--- config.mk ---
export PLATFORM = ihp-sg13g2
export DESIGN_NAME = cart_bus_arb
export DESIGN_NICKNAME = d
export VERILOG_FILES = /design/src/rtl/cart_bus_arb.sv
export SDC_FILE = /design/constraint.sdc
export NUM_CORES = 1
export LEC_CHECK = 0
export ABC_AREA = 1
export BUFFER_PORTS_ARGS = -buffer_cell sg13g2_buf_2
export CAP_MARGIN = 10
export CORE_MARGIN = 20
export CORE_UTILIZATION = 56
export CTS_CLUSTER_DIAMETER = 120
export CTS_CLUSTER_SIZE = 5
export DETAILED_ROUTE_END_ITERATION = 12
export GPL_TIMING_DRIVEN = 0
export PLACE_DENSITY = 0.86
export SYNTH_ARGS = -nofsm -noshare
export SYNTH_HDL_FRONTEND = slang
export SYNTH_SLANG_ARGS = --single-unit
--- constraint.sdc ---
create_clock -name clk_8m -period 2.65 [get_ports clk_8m]
set_clock_uncertainty 0.2 [all_clocks]
set_input_delay 0.53 -clock clk_8m [delete_from_list [all_inputs] [get_ports clk_8m]]
set_output_delay 0.53 -clock clk_8m [all_outputs]
set_load 0.005 [all_outputs]
--- src/rtl/cart_bus_arb.sv ---
// cart_bus_arb
//   Owns the single cart_iface transaction port on the clk_8m domain and hands it
//   to one of NCH requesting channels per transaction. Selection is fixed
//   priority (lowest index wins) or round-robin. Channels can be retired
//   permanently. A timeout guard aborts a transaction whose cart_busy never rises.
//
// Ports
//   clk_8m, rst_n        clock, asynchronous active-low reset
//   req_rd/req_wr        per-channel read/write request levels, held until ack
//   req_a/req_din        per-channel address/write data, channel i at [i*W +: W]
//   retire               per-channel retire pulse, sticky until reset
//   req_ack/req_err      completion pulse to owner, error flag on timeout
//   rsp_data             read data of the last completed read
//   grant                one-hot current owner, 0 when idle
//   cart_rd/cart_wr      one-cycle strobes to cart_iface
//   cart_a/cart_din      registered address/write data to cart_iface
//   cart_dout/cart_busy  read data and busy from cart_iface
module cart_bus_arb #(
   parameter int NCH = 3,
   parameter int AW  = 16,
   parameter int DW  = 8,
   parameter int RR  = 0,
   parameter int TMO = 8
) (
   input  logic              clk_8m,
   input  logic              rst_n,
   input  logic [NCH-1:0]    req_rd,
   input  logic [NCH-1:0]    req_wr,
   input  logic [NCH*AW-1:0] req_a,
   input  logic [NCH*DW-1:0] req_din,
   input  logic [NCH-1:0]    retire,
   output logic [NCH-1:0]    req_ack,
   output logic              req_err,
   output logic [DW-1:0]     rsp_data,
   output logic [NCH-1:0]    grant,
   output logic              cart_rd,
   output logic              cart_wr,
   output logic [AW-1:0]     cart_a,
   output logic [DW-1:0]     cart_din,
   input  logic [DW-1:0]     cart_dout,
   input  logic              cart_busy
);

   localparam int IW = (NCH > 1) ? $clog2(NCH) : 1;

   typedef enum logic [2:0] {
      S_IDLE,
      S_ISSUE,
      S_WAIT_BUSY,
      S_WAIT_DONE,
      S_ACK
   } state_t;

   state_t         state;
   logic [NCH-1:0] retired;
   logic [IW-1:0]  last;
   logic [IW-1:0]  own;
   logic           is_wr;
   logic           err;
   logic [7:0]     cnt;

   logic [NCH-1:0] ereq;
   logic           win_found;
   logic [IW-1:0]  win_idx;

   assign ereq = (req_rd | req_wr) & ~retired;

   // Winner search: scan order starts at 0 for fixed priority, or just past the
   // previous owner for round-robin, wrapping modulo NCH.
   always_comb begin
      int idx;
      win_found = 1'b0;
      win_idx   = '0;
      idx       = 0;
      for (int k = 0; k < NCH; k++) begin
         if (RR != 0) idx = (int'(last) + 1 + k) % NCH;
         else         idx = k;
         if (!win_found && ereq[idx]) begin
            win_found = 1'b1;
            win_idx   = IW'(idx);
         end
      end
   end

   always_ff @(posedge clk_8m or negedge rst_n) begin
      if (!rst_n) begin
         state    <= S_IDLE;
         retired  <= '0;
         last     <= IW'(NCH - 1);
         own      <= '0;
         is_wr    <= 1'b0;
         err      <= 1'b0;
         cnt      <= '0;
         req_ack  <= '0;
         req_err  <= 1'b0;
         rsp_data <= '0;
         grant    <= '0;
         cart_rd  <= 1'b0;
         cart_wr  <= 1'b0;
         cart_a   <= '0;
         cart_din <= '0;
      end else begin
         retired <= retired | retire;
         case (state)
            S_IDLE: begin
               if (win_found) begin
                  own      <= win_idx;
                  grant    <= NCH'(1) << win_idx;
                  cart_a   <= req_a[win_idx*AW +: AW];
                  cart_din <= req_din[win_idx*DW +: DW];
                  // A simultaneous read and write request resolves to the write.
                  is_wr    <= req_wr[win_idx];
                  cart_wr  <= req_wr[win_idx];
                  cart_rd  <= ~req_wr[win_idx];
                  state    <= S_ISSUE;
               end
            end
            S_ISSUE: begin
               cart_rd <= 1'b0;
               cart_wr <= 1'b0;
               cnt     <= '0;
               state   <= S_WAIT_BUSY;
            end
            S_WAIT_BUSY: begin
               if (cart_busy) begin
                  state <= S_WAIT_DONE;
               end else if (cnt == 8'(TMO - 1)) begin
                  // cnt+1 reaches TMO this cycle: abort without capturing data.
                  err     <= 1'b1;
                  req_ack <= NCH'(1) << own;
                  req_err <= 1'b1;
                  state   <= S_ACK;
               end else begin
                  cnt <= cnt + 8'd1;
               end
            end
            S_WAIT_DONE: begin
               if (!cart_busy) begin
                  if (!is_wr) rsp_data <= cart_dout;
                  req_ack <= NCH'(1) << own;
                  req_err <= err;
                  state   <= S_ACK;
               end
            end
            S_ACK: begin
               req_ack <= '0;
               req_err <= 1'b0;
               grant   <= '0;
               err     <= 1'b0;
               last    <= own;
               state   <= S_IDLE;
            end
            default: state <= S_IDLE;
         endcase
      end
   end

endmodule
; After elaboration in Yosys (flattened, before gate mapping)
; Cells that the tools add are included.
[word_totals]
out_inout_bits = 41
word_cells = 86
register_bits = 59
inputBits = 92
[op_classes]
add_sub_neg = 1
n_eq_ne = 11
reduce_logical = 18
shifts = 4
n_bitwise = 7
n_mux = 30
order_cmp = 1
[op_table]
columns = operator, count
row1 = $shiftx A48 B7 Y16, 1
row2 = $mux W3, 8
row3 = $shiftx A24 B6 Y8, 1
row4 = $mux W8, 2
row5 = $pmux W8 S2, 1
row6 = $pmux W3 S4, 1
row7 = $reduce_and A3 Y1, 4
row8 = $mux W1, 10
row9 = $ne A2 B2 Y1 const B, 5
row10 = $pmux W3 S3, 1
row11 = $add A8 B1 Y8 const B, 1
row12 = $eq A8 B3 Y1 const B, 1
row13 = $reduce_bool A2 Y1, 4
row14 = $eq A3 B2 Y1 const B, 2
row15 = $or A3 B3 Y3, 2
row16 = $pmux W1 S2, 3
row17 = $pmux W3 S2, 1
row18 = $reduce_and A2 Y1, 3
row19 = $shl A1 B2 Y3 const A, 2
row20 = $reduce_and A4 Y1, 1
row21 = $and A3 B3 Y3, 1
row22 = $eq A3 B1 Y1 const B, 1
row23 = $eq A3 B3 Y1 const B, 1
row24 = $logic_not A3 Y1, 1
row25 = other kinds (10), 14

; Logic depth before layout (Yosys ltp)
; Gate-level depths: netlist of run 1.
[depth]
depth_word = 14
mapped_depth = 12
ltp_nobuf = 10

; Worst setup path after synthesis of run 1
; OpenSTA, ideal clock, no wires.
[synth_path]
path_kind = input port to flip-flop
start = input req_wr[0]
end = register cart_a[10]
path_stages = 12
setup_ps = 117
path_buffers = 3
slack_ps = 1097
arrival_time_ps = 1236
t_required_ps = 2333
cell_sequence = nor2_1 nor2b_2 nor2b_2 o21ai_1 buf_4 nand2_1 nor2b_2 nor2b_2 buf_8 buf_8 nand3_1 nand2_1
[synth_via]
elab_chain_cells = 10
elab_cells_between_ends = 13
classes_between = shift: 1 / mux: 5 / bitwise: 2 / reduce/logical: 5
[synth_lines]
columns = item, line_no
row1 = from (decl), 28  ; input logic [NCH-1:0] req_wr,
row2 = $or A3 B3 Y3 *, 66  ; assign ereq = (req_rd | req_wr) & ~retired;
row3 = $and A3 B3 Y3 *, 66
row4 = $mux W1 *, 78  ; if (!win_found && ereq[idx]) begin
row5 = $logic_not A1 Y1, 78
row6 = $logic_and A1 B1 Y1, 78
row7 = $mux W1, 78
row8 = $logic_not A1 Y1, 78
row9 = $logic_and A1 B1 Y1, 78
row10 = $mux W2 / $mux W1 (equally long branches), 78
row11 = $shiftx A48 B7 Y16 / $reduce_and A2 Y1 (equally long branches), -
row12 = to (signal assigned), 109  ; cart_a <= req_a[win_idx*AW +: AW];
row13 = to (decl), 38  ; output logic [AW-1:0] cart_a,
; Every way passes the cells marked *; elsewhere a longest branch is shown, timed or not.
; A chain may end at the register's enable or synchronous reset.

; Final worst setup path of run 1
[layout_path]
start = input req_wr[0]
end = register cart_a[13]
; Same word-level chain as after synthesis.

==> results of run 1 <==
stage by stage:
step                hold slack, ps  util [%]
finish                        87.2      75.8
floorplan                     69.1         -
CTS                           89.0      75.8
global route                   106      75.8
detailed placement            79.4      71.9
global placement              74.5      69.9
critical path: cells and delay by family:
kind	cells	cell delay, ps
buffers and inverters	7	860
AND/OR/NAND/NOR	8	580
AO/OA/AOI/OAI	1	60
flip-flops by register name, indices dropped and copies added (netlist names), 3 cells and up:
register	cells
cart_din	8
req_ack	3
cnt	8
grant	3
cart_a	16
retired	3
state	3
rsp_data	8
power by group:
group	switching (mW)	internal, mW
clock	0.263	0.460
sequential	0.0462	1.36
combinational	0.234	0.196
total	0.543	2.02
synthesized netlist by cell type (8+ instances only):
master      n
nand2b_1   32
a21oi_1     8
buf_8       8
buf_1       9
nand4_1    27
nand3_1    38
inv_1      68
nor2_1     10
mux2_1      8
o21ai_1    18
nand2_1   164
dfrbpq_1   59
final cells by class:
type                       instances  area [µm²]  share of cell area [%]
clock buffer                      17         392                    4.76
multi-input combinational        321        2760                    33.5
clock inverter                     5        27.2                   0.330
timing repair buffer             163        1420                    17.3
inverter                          73         410                    4.98
buffer                            24         339                    4.12
sequential                        59        2890                    35.1
worst paths after layout:
path | from | end | slack [ps] | depth (start not counted)
setup / recovery | req_wr[0] | cart_a[13] | 620 | 16
hold / removal | grant[2] | grant[2] | 90 | 2
setup reg to reg | retired[0] | cart_a[13] | 710 | 15
hold reg to reg | grant[2] | grant[2] | 90 | 2
max in group asynchronous | rst_n | req_ack[2] | 1380 | 4
min in group asynchronous | rst_n | cart_din[7] | 350 | 2
routing by layer:
layer	vias up	track usage, %	wire length [µm]
Metal1	1898	-	-
Metal2	1610	25.8	8100
Metal3	104	15.6	6980
Metal4	4	0.258	595
Metal5	-	0	24
cell families after synthesis:
group | count (synthesis)
flip-flops | 59
AND/OR/NAND/NOR | 285
buffers and inverters | 97
AO/OA/AOI/OAI | 27
XOR/XNOR | 1
multiplexers | 8
==> impl_metrics.ini, run 1 <==
[cts]
cts_max_path_buffers = 2
cts_setup_buffers = 0
cts_resized = 0
clk_pin_slew_ps = 30
htreeDepth = 4
tritoncts = done
clkSinkCount = 59
numCtsBuffers = 17
root_buffer = buf_4
insertion_delay_ps = 330
cts_hold_buffers = 0

[synth]
synth_area_leaders = dfrbpq_1, nand2_1, inv_1, nand3_1, nand4_1
netlist.area_leader.share_pct = 45.2
synth_top_area_cell = dfrbpq_1
synth_flop_cell = dfrbpq_1
synth_xor_area_share_pct = 0.227
ys_types = 24
seq_area_frac_synth_pct = 45.2
syn_area_um2 = 6400
yosys_register_bits = 59
yosys.area_share.simple_pct = 36.7
synth_compound_area_share_pct = 3.91
synth_warnings = 1
synth_cells = 477
synth_comb_area_leader = simple AND/OR/NAND/NOR gates
muxShareOfSynthArea_pct = 2.27
synth_nets = 569
syn_area_per_cell_um2 = 13.4

[sta]
tightestPinTransition_ps = 262
worst_slack_ps = 624
rsz0062_at_grt = no
finalHoldViolCount = 0
setup_tns_ps = 0
finalSetupViolCount = 0
max_freq_ghz = 0.494
max_slew_margin_pct = 89.6
final_max_slew_viol_count = 0
period_share_pct = 76.5
min_period_ps = 2030
drv_fanout = 1

[power_and_ir_drop]
ir_drop_uv = 4320
power_mw = 2.56
power.density_nw_per_um2 = 311
power_leakage_nw = 218

[grt]
grtUsageTotal_pct = 10.1
grt_max_degree = 17
grt_pass1_vias = 3609
antenna_found_initial = 0
overflow = 0
grt_first_pass_wirelength_um = 24300

[placement]
post-dp-hpwl_um = 12600
placed_cells = 640
placed_area_um2 = 7820
routabilityCongestion = 0.560
port_buffers = 132
dpl_worst_slack_ps = 312

[worst_setup_path]
crit_chain = buf_2 > nor2_1 > nor2b_2 > nor2b_2 > o21ai_1 > buf_4 > buf_1 > nand2_1 > nor2b_2 > nor2b_2 > buf_8 > buf_1 > buf_8 > buf_1 > nand3_1 > nand2_1
cp.required_ps = 2660
crit_arrival_ps = 2040
end_kind = flip-flop
cp_max_fo = 8
critPathSlowestCell = buf_1
worstSetupPathType = in -> reg
slowest_delay_ps = 190
cp-start-kind = input port
cp_common_cell = nor2b_2

[run_status]
status = complete, but fails checks
failed_checks = max-fanout violations

[detailed_routing]
post-route-drc-count = 0
viasPerCell = 5.46
vias = 3616
ant_nets = 0
dr.first_iter.drc_count = 202
firstDrtPassIters = 4
wirelength_um = 15700
avgRoutedWirePerCell_um = 23.7

[final_layout]
drive_gt1_share_pct = 27.0
syn2layout_area_growth_pct = 28.8
diodes = 0
nFillCells = 510
layout_common_cells = nand2_1, buf_2, inv_1
finalInstanceArea_um2 = 8240
nets = 751
final-instance-count-excl-fill = 662
mostFrequentLayoutCell = nand2_1

[floorplan]
pin_count = 133
nWellTaps = 0
die_width_um = 147
start_util_pct = 58.8
die_y_um = 147
core_area_um2 = 10900
die_area_um2 = 21600
rows = 27

[run]
cap_viol_max_count = 0

[worst_hold_path]
hp-class = reg -> reg
No activity file was read; power rests on OpenSTA's default activity.
==> run 2, diff against run 1 <==
CORE_UTILIZATION = 52   (was 56)
PLACE_DENSITY = 0.8   (was 0.86)
clock period = 2.1 ns   (was 2.65 ns; I/O delays follow)
==> run 2 against run 1 <==
  * The flow still finishes with violations (max-fanout violations)
  * Sequential cell count is the same
  * Worst hold slack lost 45 ps
  * Sequential share of layout area is essentially flat
  * Combinational power grew 27%
  * Core utilization shrank 5.2 points
  * Clock power grew 26%
  * Register-to-register slack lost 540 ps
  * Total power grew 26%
  * Non-clock buffer count grew 1
  * Global-route usage shrank 0.68 points
  * Via count shrank 1.1%
==> impl_metrics.ini, run 2 (synthesis results as in run 1) <==
[cts]
htreeDepth = 4
clkSinkCount = 59
cts_hold_buffers = 0
clk_pin_slew_ps = 30
cts_max_path_buffers = 2
cts_resized = 0
root_buffer = buf_4
numCtsBuffers = 17
insertion_delay_ps = 330
cts_setup_buffers = 0
tritoncts = done

[detailed_routing]
firstDrtPassIters = 4
wl_metal2_um = 8090
dr.first_iter.drc_count = 191
dr_wl_metal3_um = 6950
post-route-drc-count = 0
ant_nets = 0
metal4WireLength_um = 290
avgRoutedWirePerCell_um = 23.1
vias = 3578
viasPerCell = 5.40
wirelength_um = 15300

[final_layout]
layout_common_cells = nand2_1, buf_2, inv_1
nFillCells = 589
diodes = 0
largest_reg_flops = 16
multi_input_area_um2 = 2760
utilization_pct = 70.6
top_register = cart_a
syn2layout_area_growth_pct = 28.9
nets = 752
drive_gt1_share_pct = 27.0
seqCellArea_um2 = 2890
finalInstanceArea_um2 = 8250
mostFrequentLayoutCell = nand2_1
final-instance-count-excl-fill = 663

[floorplan]
core_area_um2 = 11700
nWellTaps = 0
die_area_um2 = 22800
rows = 28
die_y_um = 151
die_width_um = 151
pin_count = 133
start_util_pct = 54.8

[sta]
drv_fanout = 1
final_max_slew_viol_count = 0
worst_slack_ps = 165
max_freq_ghz = 0.517
period_share_pct = 92.1
min_period_ps = 1930
finalHoldViolCount = 0
tightestPinTransition_ps = 254
setup_tns_ps = 0
rsz0062_at_grt = no
max_slew_margin_pct = 89.9
whs_ps = 41.9
finalSetupViolCount = 0

[placement]
placed_area_um2 = 7830
dpl_worst_slack_ps = -130
post-dp-hpwl_um = 12500
port_buffers = 132
routabilityCongestion = 0.555
placed_cells = 641

[worst_setup_path]
critPathBufInv = 7
crit_arrival_ps = 1950
cp_common_cell = nor2b_2
cp_max_fo = 8
crit_chain = inv_4 > nor2b_2 > nor2b_2 > o21ai_1 > buf_4 > buf_1 > nand2_1 > nor2b_2 > nor2b_2 > buf_8 > buf_1 > buf_8 > buf_1 > nand3_1 > nand2_1
cp.required_ps = 2120
end_kind = flip-flop
cp-start-kind = flip-flop
worstSetupPathType = reg -> reg
critPathSlowestCell = dfrbpq_1
slowest_delay_ps = 200
cp_top_family = buffers and inverters

[grt]
antenna_found_initial = 0
grtUsageTotal_pct = 9.42
grt_pass1_vias = 3649
grt_first_pass_wirelength_um = 23500
overflow = 0
grt_max_degree = 17

[power_and_ir_drop]
power.internal_mw = 2.55
combPwrFrac_pct = 16.9
ir_drop_uv = 20200
p_switching_uw = 690
power_mw = 3.24
p_clk_share_pct = 28.2
p_sw_share_pct = 21.3
power_leakage_nw = 266
power.density_nw_per_um2 = 392
p_seq_share_pct = 54.9

[worst_hold_path]
hp-class = in -> reg

[run]
cap_viol_max_count = 0

[run_status]
status = complete, but fails checks
failed_checks = max-fanout violations
==> run 2: layout make-up <==
cell class	instances	share of cell area, %
plain buffers	24	4.11
repair buffers	164	17.3
flip-flops and latches	59	35.0
inverters	73	4.97
multi-input cells	321	33.5
clock inverters	5	0.330
clock buffers	17	4.75
==> run 2: metal layers <==
metal   up-vias  GRT usage, %  share of wire, %
Metal5        -             0                 0
Metal4        0             0               1.9
Metal3       75          14.8                45
Metal2     1592          24.0                53
Metal1     1911             -                 -
==> run 2: final timing paths <==
path                                    end  slack, ps  cells past startpoint  startpoint
worst max-delay path              cart_a[9]        170                     15  retired[0]
worst min-delay path             retired[1]         40                      2   retire[1]
worst max register to register    cart_a[9]        170                     15  retired[0]
worst min register to register     grant[2]         90                      2    grant[2]
max in group asynchronous       rsp_data[1]       1000                      4       rst_n
min in group asynchronous        retired[2]        370                      3       rst_n
==> run 2: power groups by stage <==
stage               Clock (mW)  Sequential, mW  Combinational, mW
CTS                      0.921            1.78              0.547
global route             0.973            1.79              0.607
floorplan                    0            1.78              0.322
finish                   0.912            1.78              0.546
detailed placement           0            1.79              0.538
global placement             0            1.78              0.520
==> run 3, diff against run 2 <==
BUFFER_PORTS_ARGS = -buffer_cell sg13g2_buf_1   (was -buffer_cell sg13g2_buf_2)
CORE_UTILIZATION = 53   (was 52)
CTS_BUF_LIST = sg13g2_buf_2 sg13g2_buf_4 sg13g2_buf_8   (was default)
PLACE_DENSITY = 0.81   (was 0.8)
==> run 3 against run 2 <==
  * The flow still finishes with violations (max-fanout violations)
  * Worst hold slack gained 5.2 ps
  * Via count fell by 1.2%
  * Total power shrank 1.5%
  * Final area is 3.0% lower
  * Clock power shrank 1%
  * Critical path type unchanged
  * Critical endpoint is now cart_a[8]
  * Largest power group unchanged
==> impl_metrics.ini, run 3 (synthesis results as in run 1) <==
[run_status]
status = complete, but fails checks
failed_checks = max-fanout violations

[floorplan]
nWellTaps = 0
pin_count = 133
die_y_um = 150
die_area_um2 = 22500
die_width_um = 150
start_util_pct = 55.2
core_area_um2 = 11600
rows = 28

[final_layout]
largest_reg_flops = 16
nFillCells = 608
syn2layout_area_growth_pct = 25.0
utilization_pct = 69.1
multi_input_area_um2 = 2760
seqCellArea_um2 = 2890
final-instance-count-excl-fill = 662
diodes = 0
nets = 751
drive_gt1_share_pct = 7.10
layout_common_cells = buf_1, nand2_1, inv_1
top_register = cart_a
mostFrequentLayoutCell = buf_1

[worst_setup_path]
cp_max_fo = 8
end_kind = flip-flop
crit_arrival_ps = 1930
cp.required_ps = 2110
cp-start-kind = flip-flop
worstSetupPathType = reg -> reg

[detailed_routing]
dr.first_iter.drc_count = 193
post-route-drc-count = 0
wirelength_um = 14800
vias = 3534
ant_nets = 0
avgRoutedWirePerCell_um = 22.4
firstDrtPassIters = 4
viasPerCell = 5.34

[power_and_ir_drop]
ir_drop_uv = 11000
p_seq_share_pct = 55.7
p_clk_share_pct = 28.3
power_leakage_nw = 263
combPwrFrac_pct = 16.0
power_mw = 3.19
p_switching_uw = 675
power.internal_mw = 2.51
p_sw_share_pct = 21.2
power.density_nw_per_um2 = 398

[sta]
finalHoldViolCount = 0
max_slew_margin_pct = 89.8
drv_fanout = 1
min_period_ps = 1920
rsz0062_at_grt = no
max_freq_ghz = 0.521
setup_tns_ps = 0
whs_ps = 47.1
tightestPinTransition_ps = 257
finalSetupViolCount = 0
final_max_slew_viol_count = 0
period_share_pct = 91.3

[grt]
grt_first_pass_wirelength_um = 23000
grtUsageTotal_pct = 9.31
antenna_found_initial = 0
overflow = 0
grt_pass1_vias = 3489
grt_max_degree = 17

[cts]
tritoncts = done
clkSinkCount = 59
cts_setup_buffers = 0
cts_max_path_buffers = 2
insertion_delay_ps = 330
root_buffer = buf_4
htreeDepth = 4
clk_pin_slew_ps = 30
cts_resized = 0
cts_hold_buffers = 0
numCtsBuffers = 17

[run]
cap_viol_max_count = 0

[placement]
placed_cells = 640
port_buffers = 132
routabilityCongestion = 0.598
post-dp-hpwl_um = 12400

[worst_hold_path]
hp-class = in -> reg
[run 3: cell count changes in the layout (fill, tap and decap cells not counted), sizes merged]
cell,previous run,this run
buf,205,204
[run 3: metal layers]
metal   vias up  routed length (µm)  track usage, %
Metal1     1901                   -               -
Metal2     1556                7710            24.3
Metal3       77                6620            14.2
Metal4        0                 500               0
Metal5        -                   0               0
[run 3: stage by stage]
stage	instance area [µm²]	setup slack [ps]
2_1_floorplan	6400	657
3_3_place_gp	7360	-138
3_5_place_dp	7580	-118
4_1_cts	8000	175
5_1_grt	8000	4.61
6_report	8000	182
[run 3: final timing paths]
path / slack, ps / to / startpoint / depth (start not counted)
hold / removal: 50 / retired[1] / retire[1] / 2
setup reg to reg: 180 / cart_a[8] / retired[0] / 13
min in group asynchronous: 250 / cnt[6] / rst_n / 2
max in group asynchronous: 880 / retired[0] / rst_n / 4
setup / recovery: 180 / cart_a[8] / retired[0] / 13
hold reg to reg: 80 / req_err / req_err / 2
[run 3: layout make-up]
cell class	count	share of cell area [%]
plain buffers	24	4.24
multi-input cells	321	34.5
clock buffers	17	4.90
repair buffers	163	14.8
clock inverters	5	0.340
flip-flops and latches	59	36.1
inverters	73	5.12
[run 3: worst max-delay path, cell delays in order (launching register included)]
cell,delay (ps)
dfrbpq_1,190
inv_4,30
nor2b_2,120
nor2b_2,60
o21ai_1,50
buf_4,110
buf_1,170
nand3_1,150
nand2_2,70
buf_1,210
buf_8,140
buf_1,160
nand2_1,80
nand2_1,50
[run 3: power by group through the flow]
stage	combinational (mW)	clock (mW)	sequential, mW
finish	0.510	0.902	1.77
global route	0.576	0.958	1.79
global placement	0.486	0	1.78
detailed placement	0.508	0	1.79
CTS	0.514	0.918	1.77
floorplan	0.322	0	1.78
